[config.mk]
export PLATFORM = ihp-sg13g2
export DESIGN_NAME = alu_op_sequencer
export DESIGN_NICKNAME = d
export VERILOG_FILES = /design/src/rtl/alu_op_sequencer.sv
export SDC_FILE = /design/constraint.sdc
export NUM_CORES = 1
export LEC_CHECK = 0
export ABC_AREA = 0
export ABC_CLOCK_PERIOD_IN_PS = 2700
export BUFFER_PORTS_ARGS = -buffer_cell sg13g2_buf_2
export CORE_AREA = 20 20 147 150
export CTS_CLUSTER_SIZE = 7
export DETAILED_ROUTE_END_ITERATION = 8
export DIE_AREA = 0 0 167 170
export GPL_TIMING_DRIVEN = 0
export HOLD_SLACK_MARGIN = 0.02
export PLACE_DENSITY = 0.7
export SLEW_MARGIN = 20
export SYNTH_ARGS = -nofsm -noshare
export SYNTH_HDL_FRONTEND = slang
export SYNTH_SLANG_ARGS = --single-unit
[constraint.sdc]
create_clock -name CLK -period 2.7 [get_ports CLK]
set_clock_uncertainty 0.15 [all_clocks]
set_input_delay 0.54 -clock CLK [delete_from_list [all_inputs] [get_ports CLK]]
set_output_delay 0.54 -clock CLK [all_outputs]
set_load 0.005 [all_outputs]
[src/rtl/alu_op_sequencer.sv]
// alu_op_sequencer: command front-end for the 16-bit ALU.
// Accepts one operation on a valid/ready command port, pulses the enable of
// the selected sub-unit for one cycle, waits for that unit's flag (with a
// timeout), then holds the captured result on a valid/ready result port.
// Optional build macro: ALU_SEQ_PERF_CNT_EN adds OP_COUNT / ERR_COUNT outputs.
module alu_op_sequencer #(
  parameter int DATA_WIDTH = 16,
  parameter int OUT_WIDTH  = 16,
  parameter int TIMEOUT    = 8,
  parameter int TO_CNT_W   = 4
) (
  input  logic                  CLK,
  input  logic                  RST,
  input  logic                  CMD_VALID,
  output logic                  CMD_READY,
  input  logic [DATA_WIDTH-1:0] CMD_A,
  input  logic [DATA_WIDTH-1:0] CMD_B,
  input  logic [3:0]            CMD_FUN,
  output logic [DATA_WIDTH-1:0] A,
  output logic [DATA_WIDTH-1:0] B,
  output logic [1:0]            ALU_FUN,
  output logic                  Arith_Enable,
  output logic                  Logic_Enable,
  output logic                  CMP_Enable,
  output logic                  SHIFT_Enable,
  input  logic [OUT_WIDTH-1:0]  Arith_OUT,
  input  logic [OUT_WIDTH-1:0]  Logic_OUT,
  input  logic [OUT_WIDTH-1:0]  CMP_OUT,
  input  logic [OUT_WIDTH-1:0]  SHIFT_OUT,
  input  logic                  Arith_Flag,
  input  logic                  Logic_Flag,
  input  logic                  CMP_Flag,
  input  logic                  SHIFT_Flag,
  output logic                  RES_VALID,
  input  logic                  RES_READY,
  output logic [OUT_WIDTH-1:0]  RES_DATA,
  output logic                  RES_ERR
`ifdef ALU_SEQ_PERF_CNT_EN
  ,
  output logic [15:0]           OP_COUNT,
  output logic [7:0]            ERR_COUNT
`endif
);

  typedef enum logic [1:0] {
    IDLE  = 2'd0,
    ISSUE = 2'd1,
    WAIT  = 2'd2,
    HOLD  = 2'd3
  } state_t;

  // Counter value on the last WAIT cycle before declaring a timeout.
  localparam logic [TO_CNT_W-1:0] TO_LAST = TO_CNT_W'(TIMEOUT - 1);

  state_t                 state_r;
  logic [1:0]             sel_r;
  logic [TO_CNT_W-1:0]    to_cnt_r;
  logic                   sel_flag_s;
  logic [OUT_WIDTH-1:0]   sel_out_s;

  // Only the accepting state can take a new command.
  assign CMD_READY = (state_r == IDLE);

  // Route the flag and result of the selected unit; all others are ignored.
  always_comb begin
    sel_flag_s = 1'b0;
    sel_out_s  = {OUT_WIDTH{1'b0}};
    case (sel_r)
      2'b00: begin
        sel_flag_s = Arith_Flag;
        sel_out_s  = Arith_OUT;
      end
      2'b01: begin
        sel_flag_s = Logic_Flag;
        sel_out_s  = Logic_OUT;
      end
      2'b10: begin
        sel_flag_s = CMP_Flag;
        sel_out_s  = CMP_OUT;
      end
      2'b11: begin
        sel_flag_s = SHIFT_Flag;
        sel_out_s  = SHIFT_OUT;
      end
      default: begin
        sel_flag_s = 1'b0;
        sel_out_s  = {OUT_WIDTH{1'b0}};
      end
    endcase
  end

  // Sequencer FSM with all registered outputs; reset abandons any operation.
  always_ff @(posedge CLK or negedge RST) begin
    if (!RST) begin
      state_r      <= IDLE;
      sel_r        <= 2'b00;
      to_cnt_r     <= {TO_CNT_W{1'b0}};
      A            <= {DATA_WIDTH{1'b0}};
      B            <= {DATA_WIDTH{1'b0}};
      ALU_FUN      <= 2'b00;
      Arith_Enable <= 1'b0;
      Logic_Enable <= 1'b0;
      CMP_Enable   <= 1'b0;
      SHIFT_Enable <= 1'b0;
      RES_VALID    <= 1'b0;
      RES_DATA     <= {OUT_WIDTH{1'b0}};
      RES_ERR      <= 1'b0;
`ifdef ALU_SEQ_PERF_CNT_EN
      OP_COUNT     <= 16'd0;
      ERR_COUNT    <= 8'd0;
`endif
    end else begin
      case (state_r)
        IDLE: begin
          if (CMD_VALID) begin
            A            <= CMD_A;
            B            <= CMD_B;
            ALU_FUN      <= CMD_FUN[1:0];
            sel_r        <= CMD_FUN[3:2];
            RES_ERR      <= 1'b0;
            // Enable goes high on the accept edge so it spans the ISSUE cycle.
            Arith_Enable <= (CMD_FUN[3:2] == 2'b00);
            Logic_Enable <= (CMD_FUN[3:2] == 2'b01);
            CMP_Enable   <= (CMD_FUN[3:2] == 2'b10);
            SHIFT_Enable <= (CMD_FUN[3:2] == 2'b11);
            state_r      <= ISSUE;
          end
        end
        ISSUE: begin
          Arith_Enable <= 1'b0;
          Logic_Enable <= 1'b0;
          CMP_Enable   <= 1'b0;
          SHIFT_Enable <= 1'b0;
          to_cnt_r     <= {TO_CNT_W{1'b0}};
          state_r      <= WAIT;
        end
        WAIT: begin
          if (sel_flag_s) begin
            RES_DATA  <= sel_out_s;
            RES_ERR   <= 1'b0;
            RES_VALID <= 1'b1;
            state_r   <= HOLD;
          end else if (to_cnt_r == TO_LAST) begin
            // TIMEOUT flagless WAIT cycles have now elapsed.
            to_cnt_r  <= to_cnt_r + {{(TO_CNT_W-1){1'b0}}, 1'b1};
            RES_DATA  <= {OUT_WIDTH{1'b0}};
            RES_ERR   <= 1'b1;
            RES_VALID <= 1'b1;
            state_r   <= HOLD;
          end else begin
            to_cnt_r  <= to_cnt_r + {{(TO_CNT_W-1){1'b0}}, 1'b1};
          end
        end
        HOLD: begin
          if (RES_READY) begin
            RES_VALID <= 1'b0;
            state_r   <= IDLE;
`ifdef ALU_SEQ_PERF_CNT_EN
            if (RES_ERR) begin
              ERR_COUNT <= ERR_COUNT + 8'd1;
            end else begin
              OP_COUNT  <= OP_COUNT + 16'd1;
            end
`endif
          end
        end
        default: begin
          Arith_Enable <= 1'b0;
          Logic_Enable <= 1'b0;
          CMP_Enable   <= 1'b0;
          SHIFT_Enable <= 1'b0;
          RES_VALID    <= 1'b0;
          state_r      <= IDLE;
        end
      endcase
    end
  end

endmodule

Word level (Yosys, flattened, before mapping)
Cells that the tools add are included.
{ "word_totals": {"register_bits": 64, "inputBits": 108, "out_inout_bits": 57, "wordCells": 69} }
{ "classes": {"addsub": 1, "eq_ne": 14, "muxes": 26, "n_reduce_logical": 15} }
{ "ops": {"columns": ["operator", "count"], "rows": [
  ["16-bit one-hot mux with 4 select lines", 1],
  ["16-bit two-way mux", 2],
  ["2-bit == test, second input constant", 6],
  ["1-bit one-hot mux with 2 select lines", 6],
  ["2-bit nonzero test", 5],
  ["1-bit two-way mux", 9],
  ["3-bit AND reduction", 3],
  ["2-bit two-way mux", 4],
  ["2-bit one-hot mux with 4 select lines", 1],
  ["4-bit one-hot mux with 2 select lines", 1],
  ["2-bit AND reduction", 4],
  ["2-bit by 1-bit == test with 1-bit output, second input constant", 3],
  ["2-bit zero test", 3],
  ["2-bit inequality test, second input constant", 3],
  ["4-bit by 1-bit adder with 4-bit output, second input constant", 1],
  ["4-bit by 3-bit == test with 1-bit output, second input constant", 1],
  ["4-bit two-way mux", 1],
  ["1-bit one-hot mux with 4 select lines", 1],
  ["3-bit inequality test, second input constant", 1]
]} }

Depth between registers and ports, before layout
Gate-level depths: netlist (run 1).
{ "depth": {"ltp_word": 4, "mapped_depth": 7, "ltp_nobuf": 4} }

Least setup slack after synthesis (run 1)
Ideal clock, no wire load.
{ "synth_path": {"kind": "input -> register", "startpoint": "input port CMP_Flag", "endpoint": "register RES_DATA[10]", "setup_time_ns": 0.126, "arrival_ns": 1.144, "required_time_ns": 2.424, "setup_slack_ns": 1.280, "stages": 6, "n_path_buf": 2, "cell_sequence": "mux4_1 -> and2_1 -> buf_4 -> buf_8 -> nand2_1 -> o21ai_1"} }
{ "synth_between": {"elab_chain_len": 3, "word_cells_on_any_way": 4, "cone_classes": "2 x mux; 2 x reduce/logical"} }
{ "synth_rtl": {"columns": ["element", "line", "text"], "rows": [
  ["start, declared", "32", "input logic CMP_Flag,"],
  ["1-bit one-hot mux with 4 select lines *", "68", "case (sel_r)"],
  ["2-bit nonzero test (no source line)", null, null],
  ["2-bit AND reduction (no source line)", null, null],
  ["end signal, assigned", "106", "RES_DATA <= {OUT_WIDTH{1'b0}};"],
  ["end signal, assigned", "139", "RES_DATA <= sel_out_s;"],
  ["end signal, assigned", "146", "RES_DATA <= {OUT_WIDTH{1'b0}};"],
  ["end, declared", "36", "output logic [OUT_WIDTH-1:0] RES_DATA,"]
]} }
Every way passes the cells marked *; elsewhere a longest branch is shown, timed or not.
A chain may end at the register's enable or synchronous reset.

Final worst setup path (run 1)
{ "layout_path": {"startpoint": "register sel_r[0]", "endpoint": "register RES_DATA[5]"} }
{ "layout_between": {"elab_chain_len": 4, "word_cells_on_any_way": 9, "cone_classes": "3 x eq/ne; 3 x mux; 3 x reduce/logical"} }
{ "layout_rtl": {"columns": ["element", "line", "text"], "rows": [
  ["start, declared", "56", "logic [1:0] sel_r;"],
  ["start signal, assigned", "119", "sel_r <= CMD_FUN[3:2];"],
  ["2-bit == test (tied with other cells)", "68", null],
  ["1-bit one-hot mux with 4 select lines", "68", null],
  ["2-bit nonzero test (no source line)", null, null],
  ["2-bit AND reduction (no source line)", null, null]
]} }
Parallel ways exist; a longest one is shown, timed or not.

==> qor.csv, run 1 <==
stage;metric;value;unit
status;outcome;finished, violations left;
status;failing checks;max-fanout violations;
finish;Antenna Diode Count;0;
clocking;clock buffer count from CTS;17;
route;DR vias/cell;5.62;
finish;fraction of final layout cells with drive strength greater than 1;0.428;
setup_path;worst endpoint data arrival time;1.95;ns
clocking;number of H-tree branching levels;4;
sta;Final TNS setup;0;ns
clocking;Post-CTS Setup Inserts;0;
route;total via count in the routed design;2523;
sta;transition time of the tightest slew-check pin;0.371;ns
setup_path;WP data required;2.76;ns
hold_path;origin of the worst min-delay path;RES_DATA[11]$_DFFE_PN0P_;
route;drt initial violations;98;
power;largest vdd supply drop;5190;uV
power;post-layout total power;4.15;mW
synth;fraction of the yosys area taken by sequential cells;0.566;
route;Metal4 layer wire length in the routed design;68;um
setup_path;highest cell delay on the worst timing path;0.33;ns
synth;area fraction in and, or, nand and nor cells after synthesis;0.0737;
sta;number of max-fanout violations in the final report;1;
die;total core area;15800;um^2
synth;dominant combinational cell family by area after synthesis;multiplexers;
place;standard cell area after detailed placement;7200;um^2
sta;post-route fraction of the period consumed by the critical path;0.703;
route;total iterations of the first detailed-routing run;4;
synth;mean instance size in the synthesized netlist;22.6;um^2
grt;number of antenna violations at the first check in global routing;0;
die;die outline width;167;um
place;I/O Buffers;164;
die;tap cell instance count;0;
sta;setup repair after global routing missed its margin;false;
synth;count of cell types in the netlist;23;
sta;Fin. Hold Viols;0;
grt;Tot GR Track Use;0.0674;
hold_path;Hold/Removal Path Class;reg2reg;
run;max-cap violation count;0;
setup_path;Worst R2R Setup Slack;0.80;ns
synth;flip-flop and latch count after synthesis;64;
finish;fill count;914;
die;area of the die;28400;um^2
synth;share of the synthesized area in the top cell type;0.566;
setup_path;CP max FO;8;
die;die boundary height;170;um
route;average wire length per cell after detail routing;32.0;um
clocking;CTS tree;built;
synth;net count after synthesis;353;
setup_path;critical path endpoint category;flip-flop;
setup_path;kind of start point of the critical path;flip-flop;
clocking;CTS sink cnt;64;
setup_path;cell with the most instances on the worst path;sg13g2_buf_1;
setup_path;Crit path max-delay family;buffers and inverters;
synth;post-synthesis cell count;245;
sta;clock period minus worst slack;1.90;ns
sta;final-report setup violation count;0;
finish;area taken by multi-input logic gates;2070;um^2
grt;number of global-route vias before repair;2842;
sta;final slew viol count;0;
finish;combined flip-flop and latch cell area;3140;um^2
finish;net count reported at finish;559;
clocking;register clock-pin slew on the reported worst setup and hold paths;0.03;ns
route;routed length on Metal2;6.83;mm
route;antenna-violating nets left;0;
die;initial standard-cell utilization of the core;0.351;
synth;cell types occupying the most area after synthesis;sg13g2_dfrbpq_1 57%, sg13g2_mux4_1 12%, sg13g2_mux2_1 11%;
finish;Layout area overhead;36.9;%
setup_path;Crit Reg-Reg Startpoint;sel_r[0]$_DFFE_PN0P_;
setup_path;total buffers and inverters traversed by the critical path;6;
synth;area of the mapped netlist;5540;um^2
clocking;number of hold buffers added after cts;0;
synth;post-synthesis xor/xnor area fraction;0;
power;reported leakage power;570;nW
route;routed wire length on Metal3;7.46;mm
grt;aggregate global routing overflow;0;
clocking;clock latency of the later-clocked register in the worst-skew pair;0.33;ns
grt;pin count of the biggest net entering global routing;17;
route;DRC violations left;0;
setup_path;worst setup path class;reg2reg;
finish;post-route standard cell area excluding fillers;7590;um^2
place;placed wire-length estimate;12.0;mm
setup_path;Max stage delay cell, worst path;sg13g2_mux4_1;
die;number of cell rows;33;
die;top-level I/O count;165;
setup_path;start point of the critical path;sel_r[0]$_DFFE_PN0P_;
power;power density over cell area;547;nW/um^2
place;final RePlAce weighted congestion;0.605;
synth;total of warnings raised by yosys;1;
synth;cell taking the most area after synthesis;sg13g2_dfrbpq_1;
sta;timing-limited maximum frequency;0.527;GHz
clocking;deepest clock path buffer count;2;
clocking;cells resized by post-CTS repair;0;
setup_path;CP cell instances;buf_16 > buf_1 > mux4_1 > inv_4 > a21oi_2 > buf_1 > buf_8 > buf_1 > o21ai_1;
route;DRT Wirelength;14.4;mm
synth;multiplexer area fraction after synthesis;0.228;
synth;synthesized-area fraction occupied by ao, oa, aoi and oai cells;0.0713;
grt;global-route wire length before repair;20.8;mm
sta;minimum hold slack;0.147;ns
sta;slew margin rel.;0.852;
clocking;clk root buf;sg13g2_buf_4;
==> cells in the final DEF, fill, tap and decap left out <==
cell type / instances
sg13g2_buf_2: 168
sg13g2_dfrbpq_1: 64
sg13g2_mux2_1: 34
sg13g2_buf_1: 28
sg13g2_o21ai_1: 28
sg13g2_nand2_1: 26
sg13g2_inv_1: 23
sg13g2_buf_8: 19
sg13g2_mux4_1: 17
sg13g2_a22oi_1: 8
sg13g2_nand2b_1: 7
sg13g2_nor3_1: 6
sg13g2_nor2_1: 4
sg13g2_a21oi_1: 3
sg13g2_and2_1: 3
sg13g2_nand3_1: 2
sg13g2_nor2b_1: 2
sg13g2_buf_4: 2
sg13g2_buf_16: 1
sg13g2_inv_4: 1
sg13g2_or2_1: 1
sg13g2_a21oi_2: 1
sg13g2_a21o_1: 1
==> synth_stat cells <==
| cell type | n |
|---|---|
| sg13g2_a21o_1 | 1 |
| sg13g2_a21oi_1 | 3 |
| sg13g2_a21oi_2 | 1 |
| sg13g2_a22oi_1 | 8 |
| sg13g2_and2_1 | 3 |
| sg13g2_buf_1 | 5 |
| sg13g2_buf_16 | 1 |
| sg13g2_buf_2 | 4 |
| sg13g2_buf_4 | 1 |
| sg13g2_buf_8 | 3 |
| sg13g2_dfrbpq_1 | 64 |
| sg13g2_inv_1 | 23 |
| sg13g2_inv_4 | 1 |
| sg13g2_mux2_1 | 34 |
| sg13g2_mux4_1 | 17 |
| sg13g2_nand2_1 | 26 |
| sg13g2_nand2b_1 | 7 |
| sg13g2_nand3_1 | 2 |
| sg13g2_nor2_1 | 4 |
| sg13g2_nor2b_1 | 2 |
| sg13g2_nor3_1 | 6 |
| sg13g2_o21ai_1 | 28 |
| sg13g2_or2_1 | 1 |
==> flip-flops by register name, summed over array words and instances, names as in the netlist, 2 cells and up <==
| register | count |
|---|---|
| A | 16 |
| B | 16 |
| RES_DATA | 16 |
| to_cnt_r | 4 |
| ALU_FUN | 2 |
| sel_r | 2 |
| state_r | 2 |
==> through the flow <==
step | util | setup WS, ns | instances
after CTS | 0.480 | 0.775 | 449
final | 0.480 | 0.802 | 449
after floorplan | - | 1.28 | 245
after detailed placement | 0.455 | 0.759 | 432
after global placement | 0.445 | 0.974 | 409
after global routing | 0.480 | 0.686 | 449
==> report_power, final <==
part	internal [mW]	switching [mW]	total, mW
Combinational	0.812	0.558	1.37
Sequential	1.92	0.165	2.08
Clock	0.446	0.255	0.701
Total	3.17	0.978	4.15
==> kinds of logic after synthesis <==
logic type             after synthesis
AOI/OAI and AO/OA                   41
buffers and inverters               38
DFF                                 64
muxes                               51
and+or+nand+nor                     51
==> worst paths after layout <==
path | cells past startpoint | endpoint
max in group asynchronous | 4 | RES_DATA[6]$_DFFE_PN0P_
min in group asynchronous | 2 | to_cnt_r[0]$_DFFE_PN0P_
setup reg to reg | 9 | RES_DATA[5]$_DFFE_PN0P_
hold reg to reg | 2 | RES_DATA[11]$_DFFE_PN0P_
hold / removal | 2 | RES_DATA[11]$_DFFE_PN0P_
setup / recovery | 9 | RES_DATA[5]$_DFFE_PN0P_
==> worst register-to-register path, stage by stage (launching register included) <==
cell,delay (ns)
sg13g2_dfrbpq_1,0.22
sg13g2_buf_16,0.09
sg13g2_buf_1,0.21
sg13g2_mux4_1,0.33
sg13g2_inv_4,0.06
sg13g2_a21oi_2,0.09
sg13g2_buf_1,0.21
sg13g2_buf_8,0.13
sg13g2_buf_1,0.19
sg13g2_o21ai_1,0.09
==> layer usage <==
| layer | part of all wire | vias to the layer above | GRT usage |
|---|---|---|---|
| Metal4 | 0.0047 | 0 | 0 |
| Metal1 | - | 1341 | - |
| Metal5 | 0 | - | 0 |
| Metal3 | 0.52 | 10 | 0.124 |
| Metal2 | 0.48 | 1172 | 0.148 |
==> layout make-up <==
class,count,area share
Buffer,14,0.0268
Clock buffer,17,0.0516
Inverter,24,0.0179
Multi-Input combinational cell,143,0.273
Sequential cell,64,0.413
Timing Repair Buffer,187,0.218
Note: power is estimated with default switching activity, not from simulation.
==> run 2: changes to the inputs <==
==> config.mk (replaced) <==
export PLATFORM = ihp-sg13g2
export DESIGN_NAME = alu_op_sequencer
export DESIGN_NICKNAME = d
export VERILOG_FILES = /design/src/rtl/alu_op_sequencer.sv
export SDC_FILE = /design/constraint.sdc
export NUM_CORES = 1
export LEC_CHECK = 0
export ABC_AREA = 1
export ABC_CLOCK_PERIOD_IN_PS = 1950
export BUFFER_PORTS_ARGS = -buffer_cell sg13g2_buf_2
export CORE_AREA = 20 20 144 147
export CTS_CLUSTER_SIZE = 7
export DETAILED_ROUTE_END_ITERATION = 8
export DIE_AREA = 0 0 164 167
export GPL_TIMING_DRIVEN = 0
export HOLD_SLACK_MARGIN = 0.02
export PLACE_DENSITY = 0.71
export SLEW_MARGIN = 20
export SYNTH_ARGS = -nofsm -noshare
export SYNTH_HDL_FRONTEND = slang
export SYNTH_SLANG_ARGS = --single-unit
==> constraint.sdc (replaced) <==
create_clock -name CLK -period 1.95 [get_ports CLK]
set_clock_uncertainty 0.15 [all_clocks]
set_input_delay 0.39 -clock CLK [delete_from_list [all_inputs] [get_ports CLK]]
set_output_delay 0.39 -clock CLK [all_outputs]
set_load 0.005 [all_outputs]
==> qor.csv, run 2 <==
stage;metric;value;unit;change
finish;fill count;883;;was 914
power;power density over cell area;768;nW/um^2;was 547 nW/um^2
synth;dominant synthesized flop cell;sg13g2_dfrbpq_1;;unchanged
clocking;Post-CTS Setup Inserts;0;;unchanged
sta;Fin. Hold Viols;0;;unchanged
finish;fraction of final layout cells with drive strength greater than 1;0.428;;about the same
synth;most common cell in the netlist;sg13g2_dfrbpq_1;;unchanged
run;max-cap violation count;0;;unchanged
grt;global-route wire length before repair;20.7;mm;was 20.8 mm
setup_path;CP max FO;8;;unchanged
grt;Tot GR Track Use;0.0689;;was 0.0674
sta;post-route fraction of the period consumed by the critical path;0.879;;was 0.703
status;outcome;finished, violations left;;unchanged
setup_path;CP cell instances;nor2_2 > nand2_1 > nand2_2 > nor2_2 > nand2_2 > nand2_2 > buf_1 > buf_4 > buf_1 > nand2_2 > o21ai_1;;was buf_16 > buf_1 > mux4_1 > inv_4 > a21oi_2 > buf_1 > buf_8 > buf_1 > o21ai_1
finish;Antenna Diode Count;0;;unchanged
sta;minimum setup slack in the final design;0.235;ns;was 0.802 ns
status;failing checks;max-fanout violations;;unchanged
die;initial standard-cell utilization of the core;0.348;;was 0.351
place;I/O Buffers;164;;unchanged
clocking;clock buffer count from CTS;17;;unchanged
finish;most common library cell in the layout ignoring fill and taps;sg13g2_buf_2;;unchanged
setup_path;Max stage delay cell, worst path;sg13g2_dfrbpq_1;;was sg13g2_mux4_1
die;total core area;15000;um^2;was 15,800 um^2
setup_path;WP data required;2.00;ns;was 2.76 ns
die;die boundary height;167;um;was 170 um
hold_path;Hold/Removal Path Class;in2reg;;was reg2reg
setup_path;kind of start point of the critical path;flip-flop;;unchanged
route;antenna-violating nets left;0;;unchanged
finish;net count reported at finish;575;;was 559
synth;net count after synthesis;370;;was 353
synth;cell taking the most area after synthesis;sg13g2_dfrbpq_1;;unchanged
clocking;register clock-pin slew on the reported worst setup and hold paths;0.03;ns;about the same
finish;final standard cell utilization of the core;0.484;;was 0.480
die;top-level I/O count;165;;unchanged
power;post-layout total power;5.58;mW;was 4.15 mW
synth;mean instance size in the synthesized netlist;19.9;um^2;was 22.6 um^2
power;largest vdd supply drop;9400;uV;was 5190 uV
sta;slew margin rel.;0.885;;was 0.852
clocking;clock latency of the later-clocked register in the worst-skew pair;0.33;ns;about the same
sta;final-report setup violation count;0;;unchanged
sta;timing-limited maximum frequency;0.583;GHz;was 0.527 GHz
sta;number of max-fanout violations in the final report;1;;unchanged
route;DRC violations left;0;;unchanged
clocking;deepest clock path buffer count;2;;unchanged
place;worst slack, placed;0.184;ns;was 0.759 ns
route;total via count in the routed design;2629;;was 2,523
setup_path;highest cell delay on the worst timing path;0.27;ns;was 0.33 ns
synth;area of the mapped netlist;5220;um^2;was 5540 um^2
clocking;number of hold buffers added after cts;0;;unchanged
setup_path;cell with the most instances on the worst path;sg13g2_nand2_2;;was sg13g2_buf_1
sta;clock period minus worst slack;1.71;ns;was 1.90 ns
grt;number of antenna violations at the first check in global routing;0;;unchanged
finish;Layout area overhead;39.1;%;was 36.9%
clocking;CTS sink cnt;64;;unchanged
die;die outline width;164;um;was 167 um
grt;pin count of the biggest net entering global routing;17;;unchanged
die;tap cell instance count;0;;unchanged
synth;fraction of the yosys area taken by sequential cells;0.601;;was 0.566
route;average wire length per cell after detail routing;30.1;um;was 32.0 um
synth;Post-synth top cells;64 x sg13g2_dfrbpq_1, 34 x sg13g2_mux2_1, 32 x sg13g2_a22oi_1, 26 x sg13g2_o21ai_1, 23 x sg13g2_nand2_1;;was 64 x sg13g2_dfrbpq_1, 34 x sg13g2_mux2_1, 28 x sg13g2_o21ai_1, 26 x sg13g2_nand2_1, 23 x sg13g2_inv_1
setup_path;worst endpoint data arrival time;1.76;ns;was 1.95 ns
route;total iterations of the first detailed-routing run;4;;unchanged
grt;number of global-route vias before repair;2895;;was 2,842
synth;total of warnings raised by yosys;1;;unchanged
grt;aggregate global routing overflow;0;;unchanged
die;area of the die;27400;um^2;was 28,400 um^2
clocking;CTS tree;built;;unchanged
sta;final slew viol count;0;;unchanged
setup_path;worst setup path class;reg2reg;;unchanged
route;DR vias/cell;5.65;;was 5.62
setup_path;critical path endpoint category;flip-flop;;unchanged
synth;cell types occupying the most area after synthesis;sg13g2_dfrbpq_1 60%, sg13g2_mux2_1 12%, sg13g2_a22oi_1 6.7%;;was sg13g2_dfrbpq_1 57%, sg13g2_mux4_1 12%, sg13g2_mux2_1 11%
synth;count of cell types in the netlist;19;;was 23
sta;transition time of the tightest slew-check pin;0.289;ns;was 0.371 ns
synth;flip-flop and latch count after synthesis;64;;unchanged
sta;setup repair after global routing missed its margin;false;;unchanged
clocking;cells resized by post-CTS repair;0;;unchanged
sta;Final TNS setup;0;ns;unchanged
synth;post-synthesis cell count;262;;was 245
place;placed wire-length estimate;11.6;mm;was 12.0 mm
finish;biggest regs;A (16), B (16), RES_DATA (16);;unchanged
clocking;clk root buf;sg13g2_buf_4;;unchanged
power;reported leakage power;531;nW;was 570 nW
die;number of cell rows;32;;was 33
route;drt initial violations;99;;was 98
finish;top library cells by usage in the layout, fill and taps aside;166 x sg13g2_buf_2, 64 x sg13g2_dfrbpq_1, 34 x sg13g2_mux2_1;;was 168 x sg13g2_buf_2, 64 x sg13g2_dfrbpq_1, 34 x sg13g2_mux2_1
place;final RePlAce weighted congestion;0.640;;was 0.605
route;DRT Wirelength;14.0;mm;was 14.4 mm
synth;share of the synthesized area in the top cell type;0.601;;was 0.566
clocking;number of H-tree branching levels;4;;unchanged
## run 2: per-layer routing
layer,vias to the layer above,GRT usage,routed length (um)
Metal5,-,0,0
Metal4,0,0,92
Metal3,22,0.131,7460
Metal2,1221,0.145,6470
Metal1,1386,-,-
## run 2: worst paths after layout
| kind | startpoint | endpoint | slack, ns | depth (start not counted) |
|---|---|---|---|---|
| max | sel_r[0]$_DFFE_PN0P_ | RES_DATA[10]$_DFFE_PN0P_ | 0.24 | 11 |
| min | CMD_A[4] | A[4]$_DFFE_PN0P_ | 0.1 | 2 |
| max reg2reg | sel_r[0]$_DFFE_PN0P_ | RES_DATA[10]$_DFFE_PN0P_ | 0.24 | 11 |
| min reg2reg | RES_DATA[12]$_DFFE_PN0P_ | RES_DATA[12]$_DFFE_PN0P_ | 0.14 | 2 |
| max in group asynchronous | RST | B[11]$_DFFE_PN0P_ | 0.96 | 4 |
| min in group asynchronous | RST | A[8]$_DFFE_PN0P_ | 0.30 | 2 |
## run 2: area by class of cell
type                    count  area (um^2)  area share
flip-flops and latches     64         3140       0.432
plain buffers              11         90.7      0.0125
inverters                  16         87.1      0.0120
clock buffers              17          392      0.0540
multi-input cells         171         1910       0.262
repair buffers            186         1650       0.227
## run 2: worst max-delay path: cells and delay by family, from the launching register on
| kind | cells | cell delay (ns) |
|---|---|---|
| AOI/OAI and AO/OA | 1 | 0.05 |
| buffers and inverters | 3 | 0.56 |
| DFF | 1 | 0.27 |
| and+or+nand+nor | 7 | 0.54 |
## run 2: through the flow
stage / hold WS [ns] / std cells / instance area (um^2)
after global routing: 0.0615 / 465 / 7260
after CTS: 0.0839 / 465 / 7260
after floorplan: 0.110 / 262 / 5220
final: 0.0991 / 465 / 7260
after global placement: 0.121 / 426 / 6710
after detailed placement: 0.128 / 448 / 6870
## run 2: power by group
part           switching, mW  internal, mW
Clock                  0.356         0.617
Sequential             0.224          2.66
Combinational          0.823         0.900
Total                   1.40          4.17
## run 2: kinds of logic (layout without fill, tap and decap cells)
family                 after synthesis  count (layout)  synth area share
and+or+nand+nor                     75              75             0.128
AOI/OAI and AO/OA                   62              62             0.119
buffers and inverters               27             230            0.0341
muxes                               34              34             0.118
DFF                                 64              64             0.601
==> run 3: changes to the inputs <==
--- a/config.mk
+++ b/config.mk
@@ -6,15 +6,16 @@
 export NUM_CORES = 1
 export LEC_CHECK = 0
 export ABC_AREA = 1
-export ABC_CLOCK_PERIOD_IN_PS = 1950
+export ABC_CLOCK_PERIOD_IN_PS = 1500
 export BUFFER_PORTS_ARGS = -buffer_cell sg13g2_buf_2
+export CAP_MARGIN = 20
 export CORE_AREA = 20 20 144 147
 export CTS_CLUSTER_SIZE = 7
 export DETAILED_ROUTE_END_ITERATION = 8
 export DIE_AREA = 0 0 164 167
 export GPL_TIMING_DRIVEN = 0
 export HOLD_SLACK_MARGIN = 0.02
-export PLACE_DENSITY = 0.71
+export PLACE_DENSITY = 0.73
 export SLEW_MARGIN = 20
 export SYNTH_ARGS = -nofsm -noshare
 export SYNTH_HDL_FRONTEND = slang
==> constraint.sdc (replaced) <==
create_clock -name CLK -period 1.5 [get_ports CLK]
set_clock_uncertainty 0.15 [all_clocks]
set_input_delay 0.3 -clock CLK [delete_from_list [all_inputs] [get_ports CLK]]
set_output_delay 0.3 -clock CLK [all_outputs]
set_load 0.005 [all_outputs]
==> qor.csv, run 3 (synthesis results as in run 2) <==
stage;metric;value;unit;change
setup_path;depth of the worst register-to-register path;11;;unchanged
clocking;CTS sink cnt;64;;unchanged
die;die outline width;164;um;unchanged
route;routed length on Metal2;6.88;mm;was 6.47 mm
setup_path;kind of start point of the critical path;flip-flop;;unchanged
route;DR vias/cell;5.59;;was 5.65
route;Metal4 layer wire length in the routed design;156;um;was 92 um
setup_path;Reg-to-Reg End;RES_DATA[11]$_DFFE_PN0P_;;was RES_DATA[10]$_DFFE_PN0P_
finish;fraction of final layout cells with drive strength greater than 1;0.408;;was 0.428
sta;clock period minus worst slack;1.42;ns;was 1.71 ns
setup_path;worst endpoint data arrival time;1.47;ns;was 1.76 ns
clocking;clock latency of the later-clocked register in the worst-skew pair;0.33;ns;about the same
clocking;number of H-tree branching levels;4;;unchanged
setup_path;Worst R2R Setup Slack;0.08;ns;was 0.24 ns
finish;Antenna Diode Count;0;;unchanged
clocking;clk root buf;sg13g2_buf_4;;unchanged
route;DRT Wirelength;14.7;mm;was 14.0 mm
setup_path;CP cell instances;inv_1 > nand3_1 > nand2_1 > nor2_2 > nand2_2 > nand2_2 > buf_2 > buf_4 > buf_4 > nand2_2 > o21ai_1;;was nor2_2 > nand2_1 > nand2_2 > nor2_2 > nand2_2 > nand2_2 > buf_1 > buf_4 > buf_1 > nand2_2 > o21ai_1
route;average wire length per cell after detail routing;29.3;um;was 30.1 um
finish;top library cells by usage in the layout, fill and taps aside;168 x sg13g2_buf_2, 62 x sg13g2_dfrbpq_1, 36 x sg13g2_dlygate4sd3_1;;was 166 x sg13g2_buf_2, 64 x sg13g2_dfrbpq_1, 34 x sg13g2_mux2_1
finish;final standard cell utilization of the core;0.526;;was 0.484
setup_path;Crit path max-delay family;buffers and inverters;;unchanged
finish;fill count;816;;was 883
setup_path;WP data required;1.55;ns;was 2.00 ns
die;total core area;15000;um^2;unchanged
sta;timing-limited maximum frequency;0.703;GHz;was 0.583 GHz
place;final RePlAce weighted congestion;0.643;;was 0.640
place;post-placement cell count;448;;unchanged
clocking;CTS tree;built;;unchanged
finish;post-route standard cell area excluding fillers;7870;um^2;was 7260 um^2
die;tap cell instance count;0;;unchanged
setup_path;highest cell delay on the worst timing path;0.23;ns;was 0.27 ns
setup_path;total buffers and inverters traversed by the critical path;4;;was 3
run;max-cap violation count;0;;unchanged
place;worst slack, placed;-0.200;ns;was 0.184 ns
power;reported leakage power;510;nW;was 531 nW
sta;final-report setup violation count;0;;unchanged
setup_path;worst setup path class;reg2reg;;unchanged
grt;Tot GR Track Use;0.0726;;was 0.0689
finish;most common library cell in the layout ignoring fill and taps;sg13g2_buf_2;;unchanged
route;drt initial violations;148;;was 99
setup_path;Crit Reg-Reg Startpoint;sel_r[0]$_DFFE_PN0P_;;unchanged
die;top-level I/O count;165;;unchanged
hold_path;origin of the worst min-delay path;CMD_B[13];;was CMD_A[4]
power;post-layout total power;7.36;mW;was 5.58 mW
finish;biggest regs;A (16), B (16), RES_DATA (16);;unchanged
grt;number of antenna violations at the first check in global routing;0;;unchanged
sta;minimum setup slack in the final design;0.0779;ns;was 0.235 ns
place;I/O Buffers;164;;unchanged
grt;number of global-route vias before repair;3029;;was 2,895
sta;transition time of the tightest slew-check pin;0.231;ns;was 0.289 ns
setup_path;cell with the most instances on the worst path;sg13g2_nand2_2;;unchanged
grt;global-route wire length before repair;21.5;mm;was 20.7 mm
sta;setup repair after global routing missed its margin;false;;unchanged
power;power density over cell area;935;nW/um^2;was 768 nW/um^2
route;antenna-violating nets left;0;;unchanged
route;routed wire length on Metal3;7.67;mm;was 7.46 mm
grt;aggregate global routing overflow;0;;unchanged
hold_path;endpoint with the worst hold slack;B[13]$_DFFE_PN0P_;;was A[4]$_DFFE_PN0P_
clocking;clock buffer count from CTS;17;;unchanged
power;largest vdd supply drop;9100;uV;was 9400 uV
clocking;deepest clock path buffer count;2;;unchanged
die;initial standard-cell utilization of the core;0.348;;unchanged
die;area of the die;27400;um^2;unchanged
grt;pin count of the biggest net entering global routing;17;;unchanged
finish;number of cells in the finished layout apart from fillers;502;;was 465
sta;Fin. Hold Viols;0;;unchanged
route;total iterations of the first detailed-routing run;4;;unchanged
die;die boundary height;167;um;unchanged
sta;number of max-fanout violations in the final report;1;;unchanged
clocking;register clock-pin slew on the reported worst setup and hold paths;0.03;ns;about the same
route;total via count in the routed design;2808;;was 2,629
finish;combined flip-flop and latch cell area;3140;um^2;about the same
die;number of cell rows;32;;unchanged
sta;final slew viol count;0;;unchanged
place;standard cell area after detailed placement;6870;um^2;unchanged
route;DRC violations left;0;;unchanged
sta;post-route fraction of the period consumed by the critical path;0.948;;was 0.879
setup_path;critical path endpoint category;flip-flop;;unchanged
place;placed wire-length estimate;11.7;mm;was 11.6 mm
finish;area taken by multi-input logic gates;1910;um^2;about the same
setup_path;CP max FO;8;;unchanged
sta;slew margin rel.;0.908;;was 0.885
finish;Layout area overhead;50.9;%;was 39.1%
hold_path;Hold Crit Depth;2;;unchanged
setup_path;Max stage delay cell, worst path;sg13g2_dfrbpq_2;;was sg13g2_dfrbpq_1
finish;net count reported at finish;612;;was 575
hold_path;Hold/Removal Path Class;in2reg;;unchanged
status;outcome;finished, violations left;;unchanged
status;failing checks;max-fanout violations;;unchanged
-- run 3: cell count changes in the layout (fill, tap and decap cells not counted), sizes merged --
| cell | previous run | this run |
|---|---|---|
| buf | 214 | 215 |
| dlygate4sd3 | 0 | 36 |
-- run 3: routing by layer --
metal / share of wire / global-route usage
Metal2: 0.47 / 0.160
Metal5: 0 / 0
Metal4: 0.011 / 0
Metal3: 0.52 / 0.133
-- run 3: timing repair --
action | in CTS | in global routing
pin swaps | 0 | 1
gates resized for setup | 4 | 2
hold buffers | 35 | 1
setup buffers | 0 | 1
hold endpoints to repair | 35 | 1
setup endpoints to repair | 8 | 9
-- run 3: worst max-delay path by stage --
| stage | from | endpoint | slack, ns | depth (start not counted) |
|---|---|---|---|---|
| 3_5_place_dp | sel_r[0]$_DFFE_PN0P_ | RES_DATA[11]$_DFFE_PN0P_ | -0.20 | 11 |
| 2_1_floorplan | sel_r[0]$_DFFE_PN0P_ | RES_DATA[10]$_DFFE_PN0P_ | 0.37 | 9 |
| 5_1_grt | sel_r[0]$_DFFE_PN0P_ | RES_DATA[10]$_DFFE_PN0P_ | 0.001 | 11 |
| 6_report | sel_r[0]$_DFFE_PN0P_ | RES_DATA[11]$_DFFE_PN0P_ | 0.08 | 11 |
| 4_1_cts | sel_r[0]$_DFFE_PN0P_ | RES_DATA[11]$_DFFE_PN0P_ | 0.03 | 11 |
| 3_3_place_gp | RST | B[2]$_DFFE_PN0P_ | 0.01 | 1 |
-- run 3: area by class of cell --
type	instances	share of cell area
multi-input cells	171	0.243
clock buffers	17	0.0498
plain buffers	11	0.0115
flip-flops and latches	64	0.399
repair buffers	223	0.286
inverters	16	0.0111
-- run 3: report_power, final --
| group | switching [mW] | internal (mW) | total [mW] |
|---|---|---|---|
| combinational | 1.10 | 1.24 | 2.35 |
| clock | 0.446 | 0.802 | 1.25 |
| sequential | 0.308 | 3.46 | 3.77 |
| total | 1.86 | 5.50 | 7.36 |
-- run 3: per-stage QoR --
stage | hold slack, ns | setup TNS (ns)
after floorplan | 0.110 | 0
after global placement | 0.121 | 0
after detailed placement | 0.128 | -1.53
after CTS | 0.0216 | 0
after global routing | 0.0207 | 0
final | 0.0470 | 0
